===== src/rtl/mycpu_defs.sv =====
// Shared fetch-side definitions: datapath width, pc step and fetch FSM encoding.
package mycpu_defs;
    localparam int XLEN    = 32;
    localparam int PC_STEP = 4;

    typedef enum logic [1:0] {
        FETCH_IDLE = 2'd0,
        FETCH_REQ  = 2'd1,
        FETCH_HOLD = 2'd2
    } fetch_state_e;
endpackage


===== src/rtl/fetch_buf.sv =====
// Single-entry instruction buffer toward decode with valid/ready handshake and a kill input.
module fetch_buf #(
    parameter int XLEN = mycpu_defs::XLEN
) (
    input  logic            clk,
    input  logic            rst_n,
    input  logic            load_i,
    input  logic [XLEN-1:0] load_inst_i,
    input  logic [XLEN-1:0] load_pc_i,
    input  logic            kill_i,
    input  logic            ready_i,
    output logic            valid_o,
    output logic [XLEN-1:0] inst_o,
    output logic [XLEN-1:0] inst_pc_o
);
    logic            valid_q, valid_d;
    logic [XLEN-1:0] inst_q, inst_d;
    logic [XLEN-1:0] pc_q, pc_d;

    always_comb begin
        valid_d = valid_q;
        inst_d  = inst_q;
        pc_d    = pc_q;
        if (load_i) begin
            valid_d = 1'b1;
            inst_d  = load_inst_i;
            pc_d    = load_pc_i;
        end else if (kill_i || ready_i) begin
            // Contents are kept after consume/kill; only the valid flag drops.
            valid_d = 1'b0;
        end
    end

    always_ff @(posedge clk or negedge rst_n) begin
        if (!rst_n) begin
            valid_q <= 1'b0;
            inst_q  <= '0;
            pc_q    <= '0;
        end else begin
            valid_q <= valid_d;
            inst_q  <= inst_d;
            pc_q    <= pc_d;
        end
    end

    assign valid_o   = valid_q;
    assign inst_o    = inst_q;
    assign inst_pc_o = pc_q;
endmodule


===== src/rtl/ifetch_npc.sv =====
// Fetch FSM: requests the instruction at pc, buffers it toward decode, and computes npc
// (hold / step / redirect) for the PC register.
module ifetch_npc #(
    parameter int XLEN    = mycpu_defs::XLEN,
    parameter int PC_STEP = mycpu_defs::PC_STEP
) (
    input  logic            clk,
    input  logic            rst_n,
    input  logic [XLEN-1:0] pc,
    output logic [XLEN-1:0] npc,
    output logic            imem_req,
    output logic [XLEN-1:0] imem_addr,
    input  logic            imem_ack,
    input  logic [XLEN-1:0] imem_rdata,
    input  logic            redir_valid,
    input  logic [XLEN-1:0] redir_target,
    output logic            inst_valid,
    input  logic            inst_ready,
    output logic [XLEN-1:0] inst,
    output logic [XLEN-1:0] inst_pc
);
    import mycpu_defs::*;

    fetch_state_e    state_q, state_d;
    logic            pend_valid_q, pend_valid_d;
    logic [XLEN-1:0] pend_target_q, pend_target_d;
    logic [XLEN-1:0] redir_tgt;
    logic            buf_load;
    logic            buf_kill;

    assign redir_tgt = redir_target & ~XLEN'(3);
    assign imem_addr = pc;

    always_comb begin
        state_d       = state_q;
        pend_valid_d  = pend_valid_q;
        pend_target_d = pend_target_q;
        npc           = pc;
        imem_req      = 1'b0;
        buf_load      = 1'b0;
        buf_kill      = 1'b0;
        case (state_q)
            FETCH_IDLE: begin
                state_d = FETCH_REQ;
            end
            FETCH_REQ: begin
                imem_req = 1'b1;
                if (imem_ack) begin
                    if (redir_valid || pend_valid_q) begin
                        // Fetched word belongs to the wrong path; refetch at the newest target.
                        npc          = redir_valid ? redir_tgt : pend_target_q;
                        pend_valid_d = 1'b0;
                    end else begin
                        buf_load = 1'b1;
                        npc      = pc + XLEN'(PC_STEP);
                        state_d  = FETCH_HOLD;
                    end
                end else if (redir_valid) begin
                    pend_valid_d  = 1'b1;
                    pend_target_d = redir_tgt;
                end
            end
            FETCH_HOLD: begin
                if (redir_valid) begin
                    npc      = redir_tgt;
                    buf_kill = 1'b1;
                    state_d  = FETCH_REQ;
                end else if (inst_ready) begin
                    state_d = FETCH_REQ;
                end
            end
            default: begin
                state_d = FETCH_IDLE;
            end
        endcase
    end

    always_ff @(posedge clk or negedge rst_n) begin
        if (!rst_n) begin
            state_q       <= FETCH_IDLE;
            pend_valid_q  <= 1'b0;
            pend_target_q <= '0;
        end else begin
            state_q       <= state_d;
            pend_valid_q  <= pend_valid_d;
            pend_target_q <= pend_target_d;
        end
    end

    fetch_buf #(.XLEN(XLEN)) u_buf (
        .clk         (clk),
        .rst_n       (rst_n),
        .load_i      (buf_load),
        .load_inst_i (imem_rdata),
        .load_pc_i   (pc),
        .kill_i      (buf_kill),
        .ready_i     (inst_ready),
        .valid_o     (inst_valid),
        .inst_o      (inst),
        .inst_pc_o   (inst_pc)
    );
endmodule


===== config.mk =====
export PLATFORM = ihp-sg13g2
export DESIGN_NAME = ifetch_npc
export DESIGN_NICKNAME = d
export VERILOG_FILES = /design/src/rtl/mycpu_defs.sv /design/src/rtl/fetch_buf.sv /design/src/rtl/ifetch_npc.sv
export SDC_FILE = /design/constraint.sdc
export NUM_CORES = 1
export LEC_CHECK = 0
export BUFFER_PORTS_ARGS = -buffer_cell sg13g2_buf_1
export CORE_ASPECT_RATIO = 2
export CORE_MARGIN = 20
export CORE_UTILIZATION = 26
export DETAILED_ROUTE_END_ITERATION = 12
export PLACE_DENSITY_LB_ADDON = 0.08
export SYNTH_ARGS = -nofsm -noshare
export SYNTH_HDL_FRONTEND = slang
export SYNTH_HIERARCHICAL = 1
export SYNTH_SLANG_ARGS = --single-unit

===== constraint.sdc =====
create_clock -name clk -period 1.3 [get_ports clk]
set_clock_uncertainty 0.1 [all_clocks]
set_input_delay 0.195 -clock clk [delete_from_list [all_inputs] [get_ports clk]]
set_output_delay 0.195 -clock clk [all_outputs]
set_load 0.02 [all_outputs]

; ---- Word level (Yosys, flattened, before mapping)
; Cells that the tools add are included.
[word_totals]
ff_bits = 100
in_bits = 101
out_inout_bits = 130
word_cells = 43
[op_classes]
add_sub_neg = 1
n_eq_ne = 6
mux = 21
bitwise = 1
reduce_logical = 8
[ops]
columns = op, count
row1 = $mux 32, 4
row2 = $pmux 32 s2, 1
row3 = $add 32x3->32 const B, 1
row4 = $mux 1, 11
row5 = $mux 2, 4
row6 = $pmux 2 s3, 1
row7 = $reduce_and 3->1, 2
row8 = $ne 2x2->1 const B, 2
row9 = $reduce_bool 2->1, 2
row10 = $ne 3x3->1 const B, 1
row11 = $eq 2x1->1 const B, 1
row12 = $eq 2x2->1 const B, 1
row13 = $logic_not 2->1, 1
row14 = $logic_or 1x1->1, 2
row15 = $ne 2x1->1 const B, 1
row16 = $reduce_and 2->1, 1
row17 = $not 1->1, 1

; ---- Logic depth before layout (Yosys ltp)
; Gate-level depths: netlist of the first run.
[depth]
word_depth = 5
ltp_mapped = 9
depth_no_buf = 6

; ---- Modules after synthesis
; The synthesis of the first run kept the hierarchy.
[by_module_without_submodules]
columns = module, n_inst, cells_per_inst, area_per_inst_um2, seq_area_each_um2
row1 = ifetch_npc, 1, 355, 5134.3, 1714.6
row2 = fetch_buf, 1, 139, 4673.9, 3184.3

; ---- Worst setup path after synthesis of the first run
; OpenSTA, ideal clock, no wires.
[synth_timing]
path_type = input -> output
from = input pc[19]
to = output npc[31]
arrival_time_ns = 1.228
t_required_ns = 1.005
slack_ns = -0.223
cell_stages = 6
path_buffers = 1
cell_sequence = buf_8 > and2_1 > nand4_1 > nor4_2 > mux2_1 > o21ai_1
[synth_via]
elab_chain_cells = 4
[synth_rtl]
columns = element, line_no
row1 = "start, declared", ifetch_npc.sv:9  ; input logic [XLEN-1:0] pc,
row2 = $add 32x3->32, ifetch_npc.sv:55  ; npc = pc + XLEN'(PC_STEP);
row3 = $mux 32, ifetch_npc.sv:49  ; if (redir_valid || pend_valid_q) begin
row4 = $mux 32, ifetch_npc.sv:48  ; if (imem_ack) begin
row5 = $pmux 32 s2, ifetch_npc.sv:42  ; case (state_q)
row6 = "end, declared", ifetch_npc.sv:10  ; output logic [XLEN-1:0] npc,
; Every way passes these cells.

; ---- Worst setup path after layout of the first run
[layout_timing]
from = input pc[16]
to = output npc[27]
; The elaborated chain is that of the path after synthesis.

==> flow_summary.rst, run 1 <==
.. list-table::
   :header-rows: 1

   * - Metric
     - Value
   * - Final-report setup violation count
     - 109
   * - Run status
     - finished with violations
   * - Post-Syn Nets
     - 595
   * - Max Cap Viol
     - 0
   * - Cell taking the most area after synthesis
     - sg13g2_dfrbpq_1
   * - Count of standard-cell rows
     - 71
   * - Clock tree from TritonCTS
     - built
   * - Global-route wire length before repair
     - 45400 microns
   * - Unrepaired setup endpoints after global routing
     - yes
   * - Largest fanout on the critical path
     - 7
   * - Post-Syn Area
     - 9810 sq um
   * - Synthesized area per cell
     - 19.9 sq um
   * - Area contributors post-synth
     - sg13g2_dfrbpq_1 50%, sg13g2_mux2_1 17%, sg13g2_o21ai_1 3.3%, sg13g2_a221oi_1 3.0%, sg13g2_buf_1 2.9%
   * - Failing checks
     - max-fanout violations, negative setup slack
   * - Clock Root Buffer
     - sg13g2_buf_8
   * - Pin count of the biggest net entering global routing
     - 17
   * - Maximum achievable frequency
     - 578 MHz
   * - Critical path data required time
     - 1.00 ns
   * - Detailed-route vias per instance
     - 5.53
   * - HP Class
     - input port to flip-flop
   * - Share of the clock period used by the worst path after layout
     - 1.33
   * - Number of remaining DRC errors
     - 0
   * - Max-fanout violation count
     - 1
   * - Cell breakdown of the critical path
     - buf_8 > nand4_1 > buf_4 > or4_1 > buf_2 > buf_8 > nor3_2 > a21o_1 > nand3_1 > buf_2
   * - Area enclosed by the die boundary
     - 55800 sq um
   * - Ratio of cells with drive above 1 in the final layout
     - 0.196
   * - Average wire length per cell after detail routing
     - 33.1 microns
   * - Total routed wirelength
     - 31500 microns
   * - Path type of the worst setup path
     - input port to output port
   * - Clock insertion delay at the later pin of the skew report
     - 0.30 ns
   * - Total half-perimeter wirelength after legalization and detailed placement
     - 25700 microns
   * - ANT nets after route
     - 0
   * - Area of the core
     - 36700 sq um
   * - Final count of pins violating max slew
     - 0
   * - Gp weighted congestion
     - 0.586
   * - Number of antenna violations at the first check in global routing
     - 0
   * - Max stage delay on crit path
     - 0.25 ns
   * - Count of mapped cells out of synthesis
     - 494
   * - Total clock buffers created by CTS
     - 17
   * - Final-stage net count
     - 1045
   * - Post-route non-filler standard cell count
     - 954
   * - CTS clk-pin slew, worst paths
     - 0.03 ns
   * - Final hold violations
     - 0
   * - Max-slew headroom
     - 0.871
   * - Number of diodes
     - 0
   * - Setup crit end kind
     - output port
   * - Maximum number of buffers from clock root to sink
     - 2
   * - Total power density per cell area
     - 871 nW/um^2
   * - Fraction of the yosys area taken by sequential cells
     - 0.499
   * - GRT Resource Usage Total
     - 0.0763
   * - Synthesis warning total
     - 4
   * - Post-synth top area share
     - 0.499
   * - Fin crit period
     - 1.73 ns
   * - Number of clock sinks seen by CTS
     - 100
   * - Via count of the first global-routing pass
     - 5883
   * - Register-to-register setup slack
     - -0.27 ns
   * - Number of different library cells in the post-synthesis netlist
     - 32
   * - Pre-antenna DRT Iters
     - 4
   * - Pre-CTS worst setup slack
     - -0.493 ns
   * - CP startpoint kind
     - input port
   * - Arrival time at the worst endpoint
     - 1.44 ns
   * - Well tap count
     - 0
   * - Number of placed instances, taps included
     - 832
   * - Total congestion overflow after global routing
     - 0
   * - Leakage power of the design
     - 1440 nW
   * - Starting density of the core
     - 0.267
   * - Die Span X
     - 177 microns
   * - Die height
     - 315 microns
   * - Flops & latches, synth
     - 100
   * - Transition time at the pin with the least slew margin
     - 0.324 ns
   * - Maximum resistive drop on vdd
     - 0.0111 V
   * - Max H-tree Level
     - 4
   * - I/O Pins
     - 231
   * - Crit path setup slack, layout
     - -0.431 ns
   * - DR iter-0 viols
     - 201
   * - Critical-path top delay cell
     - sg13g2_or4_1
   * - Relative area change from synthesis to final layout
     - 62.4%
   * - DR vias
     - 5272
   * - Number of input and output port buffers inserted
     - 228
## critical path, delay by kind of cell
family | cells | cell delay (ns)
compound gates | 1 | 0.14
simple gates | 4 | 0.60
buf+inv | 5 | 0.49
## area by class of cell
| class | count | area, sq um |
|---|---|---|
| inverters | 17 | 111 |
| flip-flops and latches | 100 | 4900 |
| clock inverters | 12 | 65.3 |
| repair buffers | 489 | 5880 |
| multi-input cells | 319 | 4220 |
| clock buffers | 17 | 749 |
| fillers | 2223 | 20800 |
## cell usage in the layout, fill, tap and decap left out
master	n
sg13g2_a21o_1	5
sg13g2_a21oi_1	9
sg13g2_a21oi_2	9
sg13g2_a221oi_1	20
sg13g2_a22oi_1	12
sg13g2_and2_1	19
sg13g2_and2_2	1
sg13g2_and3_1	2
sg13g2_buf_1	299
sg13g2_buf_16	40
sg13g2_buf_2	53
sg13g2_buf_4	11
sg13g2_buf_8	44
sg13g2_dfrbpq_1	99
sg13g2_dfrbpq_2	1
sg13g2_dlygate4sd3_1	59
sg13g2_inv_1	27
sg13g2_inv_4	1
sg13g2_inv_8	1
sg13g2_mux2_1	92
sg13g2_mux2_2	5
sg13g2_nand2_1	15
sg13g2_nand2_2	5
sg13g2_nand2b_1	4
sg13g2_nand2b_2	3
sg13g2_nand3_1	13
sg13g2_nand3b_1	3
sg13g2_nand4_1	11
sg13g2_nor2_1	7
sg13g2_nor2_2	2
sg13g2_nor2b_1	4
sg13g2_nor3_1	10
sg13g2_nor3_2	4
sg13g2_nor4_1	1
sg13g2_nor4_2	7
sg13g2_o21ai_1	36
sg13g2_or2_1	3
sg13g2_or4_1	1
sg13g2_xnor2_1	10
sg13g2_xor2_1	6
## cells by family (layout without fill, tap and decap cells)
kind of cell,count (synthesis),count (layout),synth area share
xor gates and xnor gates,16,16,0.0237
DFF,100,100,0.499
and+or+nand+nor,115,115,0.115
muxes,97,97,0.180
buffers and inverters,75,535,0.0816
AOI/OAI and AO/OA,91,91,0.0998
## report_power, final
group / switching [mW] / internal [mW]
Clock: 1.01 / 1.87
Combinational: 2.16 / 2.35
Sequential: 0.449 / 6.03
Total: 3.62 / 10.3
## cells in the mapped netlist
cell type,number
sg13g2_a21o_1,5
sg13g2_a21oi_1,17
sg13g2_a21oi_2,1
sg13g2_a221oi_1,20
sg13g2_a22oi_1,12
sg13g2_and2_1,20
sg13g2_and3_1,2
sg13g2_buf_1,39
sg13g2_buf_16,6
sg13g2_buf_2,10
sg13g2_buf_4,1
sg13g2_buf_8,2
sg13g2_dfrbpq_1,100
sg13g2_inv_1,17
sg13g2_mux2_1,92
sg13g2_mux2_2,5
sg13g2_nand2_1,20
sg13g2_nand2b_1,7
sg13g2_nand3_1,13
sg13g2_nand3b_1,3
sg13g2_nand4_1,11
sg13g2_nor2_1,9
sg13g2_nor2b_1,4
sg13g2_nor3_1,12
sg13g2_nor3_2,2
sg13g2_nor4_1,2
sg13g2_nor4_2,6
sg13g2_o21ai_1,36
sg13g2_or2_1,3
sg13g2_or4_1,1
sg13g2_xnor2_1,10
sg13g2_xor2_1,6
## metrics by stage
step | TNS (ns) | area (sq um) | utilization | hold WS [ns] | total power, mW
6_report | -25.14 | 15900 | 0.434 | 0.0217 | 13.9
3_5_place_dp | -28.06 | 12600 | 0.343 | 0.168 | 10.4
5_1_grt | -38.41 | 15900 | 0.434 | 0.000655 | 14.5
3_3_place_gp | -27.37 | 12600 | 0.343 | 0.167 | 10.3
4_1_cts | -23.69 | 15300 | 0.417 | 0.000264 | 13.8
2_1_floorplan | -1.64 | 9980 | - | 0.158 | 8.74
## final timing paths
path	depth (start not counted)	start	end
max in group asynchronous	3	rst_n	u_buf/inst_o[27]
worst min-delay path	2	redir_target[16]	pend_target_q[16]
worst max register to register	13	state_q[1]	u_buf/inst_o[29]
worst min register to register	1	pend_target_q[1]	pend_target_q[1]
worst max-delay path	10	pc[16]	npc[27]
min in group asynchronous	1	rst_n	u_buf/inst_o[31]
## what timing repair did
| item | in CTS | in global routing |
|---|---|---|
| setup endpoints to repair | 127 | 131 |
| hold buffers | 59 | 0 |
| setup buffers | 15 | 22 |
| resized for setup | 101 | 62 |
| pin swaps | 14 | 19 |
| hold endpoints to repair | 59 | 0 |
## layer usage
metal   vias to the layer above  routed length, microns  global-route usage  part of all wire
Metal5                        -                       3                   0          0.000095
Metal4                        2                     251                   0            0.0080
Metal3                       68                   14300               0.121              0.45
Metal2                     2431                   16900               0.192              0.54
Metal1                     2771                       -                   -                 -
## sequential cells by signal (all words and copies together), names as in the netlist
| signal | count |
|---|---|
| u_buf/inst_pc_o | 32 |
| state_q | 2 |
| pend_target_q | 32 |
| pend_valid_q | 1 |
| u_buf/inst_o | 32 |
| u_buf/valid_o | 1 |
No activity file was read; power rests on OpenSTA's default activity.
==> run 2: changes to the inputs <==
==> constraint.sdc (replaced) <==
create_clock -name clk -period 1.3 [get_ports clk]
set_clock_uncertainty 0.1 [all_clocks]
set_input_delay 0.195 -clock clk [delete_from_list [all_inputs] [get_ports clk]]
set_output_delay 0.195 -clock clk [all_outputs]
set_load 0.1 [all_outputs]
==> flow_summary.rst, run 2 (synthesized netlist as in run 1, its figures left out) <==
.. list-table::
   :header-rows: 1

   * - Metric
     - Value
   * - Run status
     - finished with violations
   * - Failing checks
     - max-fanout violations, negative setup slack
   * - Register-to-register setup slack
     - -0.21 ns (+0.06 ns)
   * - Max Cap Viol
     - 0 (unchanged)
   * - Final count of pins violating max slew
     - 0 (unchanged)
   * - Number of input and output port buffers inserted
     - 228 (unchanged)
   * - Final core utilization
     - 0.449 (+0.0153)
   * - Ratio of cells with drive above 1 in the final layout
     - 0.231 (+0.0348)
   * - Worst hold path depth
     - 2 (unchanged)
   * - Critical path data required time
     - 1.00 ns (about the same)
   * - Total congestion overflow after global routing
     - 0 (unchanged)
   * - Wire length on Metal3
     - 14000 microns (-2.4%)
   * - Cell family with most CP delay
     - buffers and inverters
   * - Logic depth of the worst register-to-register path
     - 12 (-1)
   * - Total clock buffers created by CTS
     - 17 (unchanged)
   * - Critical-path top delay cell
     - sg13g2_dfrbpq_1
   * - Relative area change from synthesis to final layout
     - 68.1%
   * - Starting density of the core
     - 0.267 (unchanged)
   * - Maximum resistive drop on vdd
     - 0.0399 V (+260%)
   * - Final-report setup violation count
     - 107 (-1.8%)
   * - Most crowded layer after global routing
     - Metal2
   * - Setup crit end kind
     - output port
   * - Arrival time at the worst endpoint
     - 1.48 ns (+0.04 ns)
   * - Fin crit period
     - 1.77 ns (+0.0406 ns)
   * - Most used cells in the layout excluding fill and tap cells
     - 267 x sg13g2_buf_1, 99 x sg13g2_dfrbpq_1, 92 x sg13g2_mux2_1, 67 x sg13g2_buf_8, 61 x sg13g2_dlygate4sd3_1
   * - Most common cell after layout, fill and taps aside
     - sg13g2_buf_1
   * - Count of standard-cell rows
     - 71 (unchanged)
   * - Max-fanout violation count
     - 1 (unchanged)
   * - CP startpoint kind
     - flip-flop
   * - Clock tree from TritonCTS
     - built
   * - Gp weighted congestion
     - 0.600 (+2.5%)
   * - Leakage power of the design
     - 1430 nW (-1.2%)
   * - Area of the core
     - 36700 sq um (unchanged)
   * - Path type of the worst setup path
     - flip-flop to output port
   * - Total half-perimeter wirelength after legalization and detailed placement
     - 25600 microns (-0.60%)
   * - Die Span X
     - 177 microns (unchanged)
   * - Critical register-to-register path endpoint
     - u_buf/inst_o[31]
   * - Hold Path Sink
     - pend_target_q[13]
   * - Detailed-route vias per instance
     - 5.49 (-0.71%)
   * - Maximum achievable frequency
     - 565 MHz (-2.3%)
   * - Number of clock sinks seen by CTS
     - 100 (unchanged)
   * - Routed Metal2 length
     - 17100 microns (+0.96%)
   * - Cell breakdown of the critical path
     - nand3b_1 > buf_4 > nand2b_2 > buf_4 > buf_8 > buf_8 > a21oi_1 > o21ai_1 > nand3_1 > buf_8
   * - CP most frequent cell
     - sg13g2_buf_8
   * - Max H-tree Level
     - 4 (unchanged)
   * - Worst Min Path Start
     - redir_target[13]
   * - Metal2 routing resource usage after global routing
     - 0.192 (+0.000887)
   * - I/O Pins
     - 231 (unchanged)
   * - DR vias
     - 5229 (-0.82%)
   * - Buffering stage count on the worst path with inverters included
     - 5 (unchanged)
   * - Largest fanout on the critical path
     - 7 (unchanged)
   * - Setup TNS
     - -21.65 ns (+3.49 ns)
   * - Total routed wirelength
     - 31600 microns (+0.14%)
   * - HP Class
     - input port to flip-flop
   * - Pre-antenna DRT Iters
     - 4 (unchanged)
   * - Global-route wire length before repair
     - 45300 microns (-0.24%)
   * - Max stage delay on crit path
     - 0.18 ns (-0.07 ns)
   * - Launch point of the worst reg-to-reg path
     - state_q[1]
   * - Clock insertion delay at the later pin of the skew report
     - 0.30 ns (about the same)
   * - Die height
     - 315 microns (unchanged)
   * - Unrepaired setup endpoints after global routing
     - yes
   * - ANT nets after route
     - 0 (unchanged)
   * - Final-stage net count
     - 1044 (-0.096%)
   * - Max-slew headroom
     - 0.819 (-0.0521)
   * - Final hold violations
     - 0 (unchanged)
   * - Worst setup startpoint
     - state_q[1]
   * - Design Power
     - 18.1 mW (+31%)
   * - GR Util Metal4
     - 0 (unchanged)
   * - Crit path setup slack, layout
     - -0.471 ns (-0.0406 ns)
   * - Via count of the first global-routing pass
     - 5744 (-2.4%)
   * - Metal3 usage in global routing
     - 0.117 (-0.00351)
   * - Length of routed Metal4 wiring
     - 486 microns (+94%)
   * - Total power density per cell area
     - 1100 nW/um^2 (+26%)
   * - Number of remaining DRC errors
     - 0 (unchanged)
   * - Number of diodes
     - 0 (unchanged)
   * - Average wire length per cell after detail routing
     - 33.1 microns (+0.25%)
   * - Well tap count
     - 0 (unchanged)
   * - Maximum number of buffers from clock root to sink
     - 2 (unchanged)
   * - Area enclosed by the die boundary
     - 55800 sq um (unchanged)
   * - Transition time at the pin with the least slew margin
     - 0.455 ns (+0.131 ns)
   * - Number of antenna violations at the first check in global routing
     - 0 (unchanged)
   * - Clock Root Buffer
     - sg13g2_buf_8
   * - Share of the clock period used by the worst path after layout
     - 1.36 (+0.0312)
   * - Pin count of the biggest net entering global routing
     - 17 (unchanged)
   * - GRT Resource Usage Total
     - 0.0755 (-0.000797)
   * - DR iter-0 viols
     - 205 (+2.0%)
   * - CTS clk-pin slew, worst paths
     - 0.03 ns (about the same)
## run 2: what timing repair did
action                                 4_1_cts  5_1_grt
setup endpoints to repair                  120      127
hold buffers                                60        1
setup buffers                               16       25
endpoints found under the hold margin       60        1
pin swaps                                   14       30
resized for setup                           47       74
## run 2: layer usage
metal | vias up | share of wire
Metal5 | - | 0
Metal4 | 0 | 0.015
Metal3 | 66 | 0.44
Metal2 | 2403 | 0.54
Metal1 | 2760 | -
## run 2: how the worst max path moves through the flow
stage / cells after the start / to / slack [ns]
after floorplan: 5 / npc[31] / -0.73
after global placement: 10 / npc[23] / -0.48
after detailed placement: 9 / npc[19] / -0.47
after CTS: 9 / npc[31] / -0.51
after global routing: 10 / npc[15] / -0.60
final: 10 / npc[8] / -0.47
## run 2: area by class of cell
type	instances	area, sq um
fill	2202	20200
multi-input combinational	319	4230
inverter	17	138
clock inverter	12	65.3
clock buffer	17	749
sequential	100	4900
timing repair buffer	488	6400
## run 2: through the flow
stage | std cells | area (sq um) | setup slack, ns | hold slack [ns]
2_1_floorplan | 494 | 10100 | -0.726 | 0.158
3_3_place_gp | 829 | 13200 | -0.481 | 0.167
3_5_place_dp | 829 | 13200 | -0.466 | 0.168
4_1_cts | 933 | 15500 | -0.506 | 0.000752
5_1_grt | 953 | 16500 | -0.603 | 0.00181
6_report | 953 | 16500 | -0.471 | 0.0257
## run 2: power by group
| group | total [mW] | switching (mW) | internal, mW |
|---|---|---|---|
| sequential | 6.48 | 0.455 | 6.03 |
| clock | 2.87 | 1.00 | 1.87 |
| combinational | 8.78 | 5.99 | 2.79 |
| total | 18.1 | 7.45 | 10.7 |
==> run 3: changes to the inputs <==
--- a/config.mk
+++ b/config.mk
@@ -5,6 +5,7 @@
 export SDC_FILE = /design/constraint.sdc
 export NUM_CORES = 1
 export LEC_CHECK = 0
+export ABC_AREA = 1
 export BUFFER_PORTS_ARGS = -buffer_cell sg13g2_buf_1
 export CORE_ASPECT_RATIO = 2
 export CORE_MARGIN = 20
==> flow_summary.rst, run 3 <==
.. list-table::
   :header-rows: 1

   * - Metric
     - Value
   * - Pre-antenna DRT Iters
     - 4 (unchanged)
   * - Unrepaired setup endpoints after global routing
     - yes
   * - Ratio of cells with drive above 1 in the final layout
     - 0.267 (+0.0360)
   * - Max-fanout violation count
     - 1 (unchanged)
   * - Clock tree from TritonCTS
     - built
   * - Total routed wirelength
     - 32800 microns (+3.9%)
   * - Crit path setup slack, layout
     - -1.38 ns (-0.909 ns)
   * - Well tap count
     - 0 (unchanged)
   * - Largest family of logic cells by synthesized area
     - simple AND/OR/NAND/NOR gates
   * - Largest fanout on the critical path
     - 6 (-1)
   * - Arrival time at the worst endpoint
     - 2.38 ns (+0.90 ns)
   * - Gp weighted congestion
     - 0.561 (-6.5%)
   * - Final-report setup violation count
     - 80 (-25%)
   * - Final-stage net count
     - 1309 (+25%)
   * - Synthesized-area fraction occupied by and/or/nand/nor cells
     - 0.235 (+0.119)
   * - Run status
     - finished with violations
   * - Starting density of the core
     - 0.264 (-0.00326)
   * - Flops & latches, synth
     - 100 (unchanged)
   * - Global-route wire length before repair
     - 47300 microns (+4.4%)
   * - Final hold violations
     - 0 (unchanged)
   * - Number of remaining DRC errors
     - 0 (unchanged)
   * - Transition time at the pin with the least slew margin
     - 0.448 ns (-0.00689 ns)
   * - GRT Resource Usage Total
     - 0.0745 (-0.000963)
   * - Count of mapped cells out of synthesis
     - 774 (+57%)
   * - Critical path data required time
     - 1.00 ns (about the same)
   * - Most common cell after layout, fill and taps aside
     - sg13g2_buf_1
   * - I/O Pins
     - 231 (unchanged)
   * - CP startpoint kind
     - input port
   * - Total half-perimeter wirelength after legalization and detailed placement
     - 27000 microns (+5.6%)
   * - Count of standard-cell rows
     - 74 (+4.2%)
   * - Maximum number of buffers from clock root to sink
     - 2 (unchanged)
   * - Area of the core
     - 39600 sq um (+7.9%)
   * - Final worst hold slack
     - 0.0322 ns (+0.00649 ns)
   * - Max H-tree Level
     - 4 (unchanged)
   * - Number of diodes
     - 0 (unchanged)
   * - Number of input and output port buffers inserted
     - 228 (unchanged)
   * - Metal2 routing resource usage after global routing
     - 0.201 (+0.00807)
   * - Share of the clock period used by the worst path after layout
     - 2.06 (+0.699)
   * - CTS clk-pin slew, worst paths
     - 0.03 ns (about the same)
   * - Synth cell count leaders
     - 198 x sg13g2_nand2_1, 134 x sg13g2_o21ai_1, 129 x sg13g2_inv_1
   * - Max-slew headroom
     - 0.821 (+0.00275)
   * - Pin count of the biggest net entering global routing
     - 17 (unchanged)
   * - Most frequent cell after synthesis
     - sg13g2_nand2_1
   * - Area enclosed by the die boundary
     - 58800 sq um (+5.4%)
   * - Mux contribution to synthesized area
     - 0 (-0.180)
   * - Synthesized area per cell
     - 13.5 sq um (-32%)
   * - Synthesis warning total
     - 4 (unchanged)
   * - Number of different library cells in the post-synthesis netlist
     - 23 (-28%)
   * - Maximum achievable frequency
     - 373 MHz (-34%)
   * - Final core utilization
     - 0.434 (-0.0152)
   * - Die Span X
     - 182 microns (+2.5%)
   * - Compound-cell area share of the yosys netlist
     - 0.149 (+0.0494)
   * - Most used cells in the layout excluding fill and tap cells
     - 283 x sg13g2_buf_1, 134 x sg13g2_o21ai_1, 130 x sg13g2_inv_1, 122 x sg13g2_nand2_1, 99 x sg13g2_dfrbpq_1
   * - GR Util Metal4
     - 0 (unchanged)
   * - Total power density per cell area
     - 1120 nW/um^2 (+2.0%)
   * - Die height
     - 324 microns (+2.8%)
   * - Failing checks
     - max-fanout violations, negative setup slack
   * - ANT nets after route
     - 0 (unchanged)
   * - DR iter-0 viols
     - 231 (+13%)
   * - Maximum resistive drop on vdd
     - 0.0181 V (-55%)
   * - HP Class
     - input port to flip-flop
   * - Post-synth top area share
     - 0.469 (-0.0308)
   * - Number of antenna violations at the first check in global routing
     - 0 (unchanged)
   * - DR vias
     - 6132 (+17%)
   * - Area contributors post-synth
     - sg13g2_dfrbpq_1 47%, sg13g2_nand2_1 14%, sg13g2_o21ai_1 12%, sg13g2_inv_1 6.7%, sg13g2_buf_1 3.7%
   * - Via count of the first global-routing pass
     - 6353 (+11%)
   * - Average wire length per cell after detail routing
     - 26.9 microns (-19%)
   * - Number of clock sinks seen by CTS
     - 100 (unchanged)
   * - Post-Syn Area
     - 10500 sq um (+6.6%)
   * - Cell taking the most area after synthesis
     - sg13g2_dfrbpq_1
   * - Metal3 usage in global routing
     - 0.109 (-0.00872)
   * - Max Cap Viol
     - 0 (unchanged)
   * - Clock Root Buffer
     - sg13g2_buf_16
   * - Fraction of the yosys area taken by sequential cells
     - 0.469 (-0.0308)
   * - Fin crit period
     - 2.68 ns (+0.909 ns)
   * - Clock insertion delay at the later pin of the skew report
     - 0.22 ns (-0.08 ns)
   * - Post-Syn Nets
     - 875 (+47%)
   * - Dominant synthesized flop cell
     - sg13g2_dfrbpq_1
   * - Path type of the worst setup path
     - input port to output port
   * - Setup crit end kind
     - output port
   * - Total congestion overflow after global routing
     - 0 (unchanged)
   * - Detailed-route vias per instance
     - 5.03 (-8.2%)
   * - Leakage power of the design
     - 1540 nW (+7.7%)
   * - Relative area change from synthesis to final layout
     - 64.4%
   * - Total clock buffers created by CTS
     - 17 (unchanged)
   * - Most crowded layer after global routing
     - Metal2
   * - Area share of xor/xnor cells in the synthesized design
     - 0.00694 (-0.0167)
   * - Final count of pins violating max slew
     - 0 (unchanged)
## run 3: cell count changes in the layout (fill, tap and decap cells not counted), moves of 9 or more
cell,change
sg13g2_inv_1,+105
sg13g2_nor2_2,+14
sg13g2_nand2b_1,+9
sg13g2_dlygate4sd3_1,-52
sg13g2_nand2_1,+107
sg13g2_and2_1,-19
sg13g2_nand2_2,+71
sg13g2_buf_1,+16
sg13g2_nand3_1,+13
sg13g2_a221oi_1,-17
sg13g2_buf_2,+18
sg13g2_mux2_1,-92
sg13g2_buf_8,+12
sg13g2_o21ai_1,+98
## run 3: through the flow
stage,setup WS [ns],setup TNS (ns),instance area [sq um],instances,power [mW]
floorplan,-1.72,-55.92,11100,774,13.1
global placement,-1.39,-40.12,14300,1146,15.5
detailed placement,-1.42,-40.50,14300,1146,15.5
CTS,-1.40,-26.10,16000,1209,18.9
global route,-1.65,-43.16,17200,1218,20.1
finish,-1.38,-31.18,17200,1218,19.3
## run 3: logic make-up after synthesis
kind of cell / after synthesis
buf+inv: 199
flops: 100
simple gates: 303
xor+xnor: 5
compound gates: 167
## run 3: cell type report
cell class / count / area [sq um]
clock inverters: 12 / 65.3
inverters: 129 / 748
flip-flops and latches: 100 / 4900
multi-input cells: 475 / 4440
clock buffers: 17 / 771
fillers: 2545 / 22400
repair buffers: 485 / 6260
## run 3: power by group
part / internal [mW] / switching, mW
Sequential: 6.07 / 0.351
Clock: 1.92 / 1.01
Combinational: 3.03 / 6.90
Total: 11.0 / 8.26
## run 3: repair_timing
item,4_1_cts,5_1_grt
hold endpoints to repair,9,0
gates resized for setup,84,122
setup buffers,107,26
hold buffers,9,0
setup endpoints to repair,85,90
cloned,0,0
pin swaps,23,21
## run 3: metal layers
metal / vias up / wire, microns
Metal4: 0 / 153
Metal2: 2690 / 19200
Metal3: 42 / 13400
Metal5: - / 0
Metal1: 3400 / -
## run 3: path summary, 6_finish.rpt
check | startpoint | end | slack [ns] | cells after the start
worst max-delay path | pc[4] | npc[31] | -1.38 | 20
worst min-delay path | imem_rdata[16] | u_buf/inst_o[16] | 0.03 | 3
worst max register to register | state_q[0] | u_buf/inst_o[25] | -0.33 | 19
worst min register to register | pend_target_q[0] | pend_target_q[0] | 0.17 | 1
max in group asynchronous | rst_n | u_buf/inst_pc_o[16] | 0.49 | 3
min in group asynchronous | rst_n | pend_target_q[31] | 0.24 | 1
## run 3: worst max-delay path: stages
cell and delay, ns:
sg13g2_buf_16 0.05, sg13g2_nand3_1 0.13, sg13g2_nor3_2 0.14, sg13g2_nand4_1 0.11, sg13g2_buf_2 0.11, sg13g2_nor3_2 0.11
sg13g2_nand4_1 0.12, sg13g2_buf_2 0.11, sg13g2_nor3_2 0.09, sg13g2_nand4_1 0.18, sg13g2_nor3_2 0.13, sg13g2_nand4_1 0.14
sg13g2_buf_2 0.11, sg13g2_nor3_2 0.10, sg13g2_buf_8 0.11, sg13g2_nand3_1 0.12, sg13g2_nand2b_2 0.06, sg13g2_nand3_1 0.09
sg13g2_nand2_2 0.05, sg13g2_buf_8 0.11
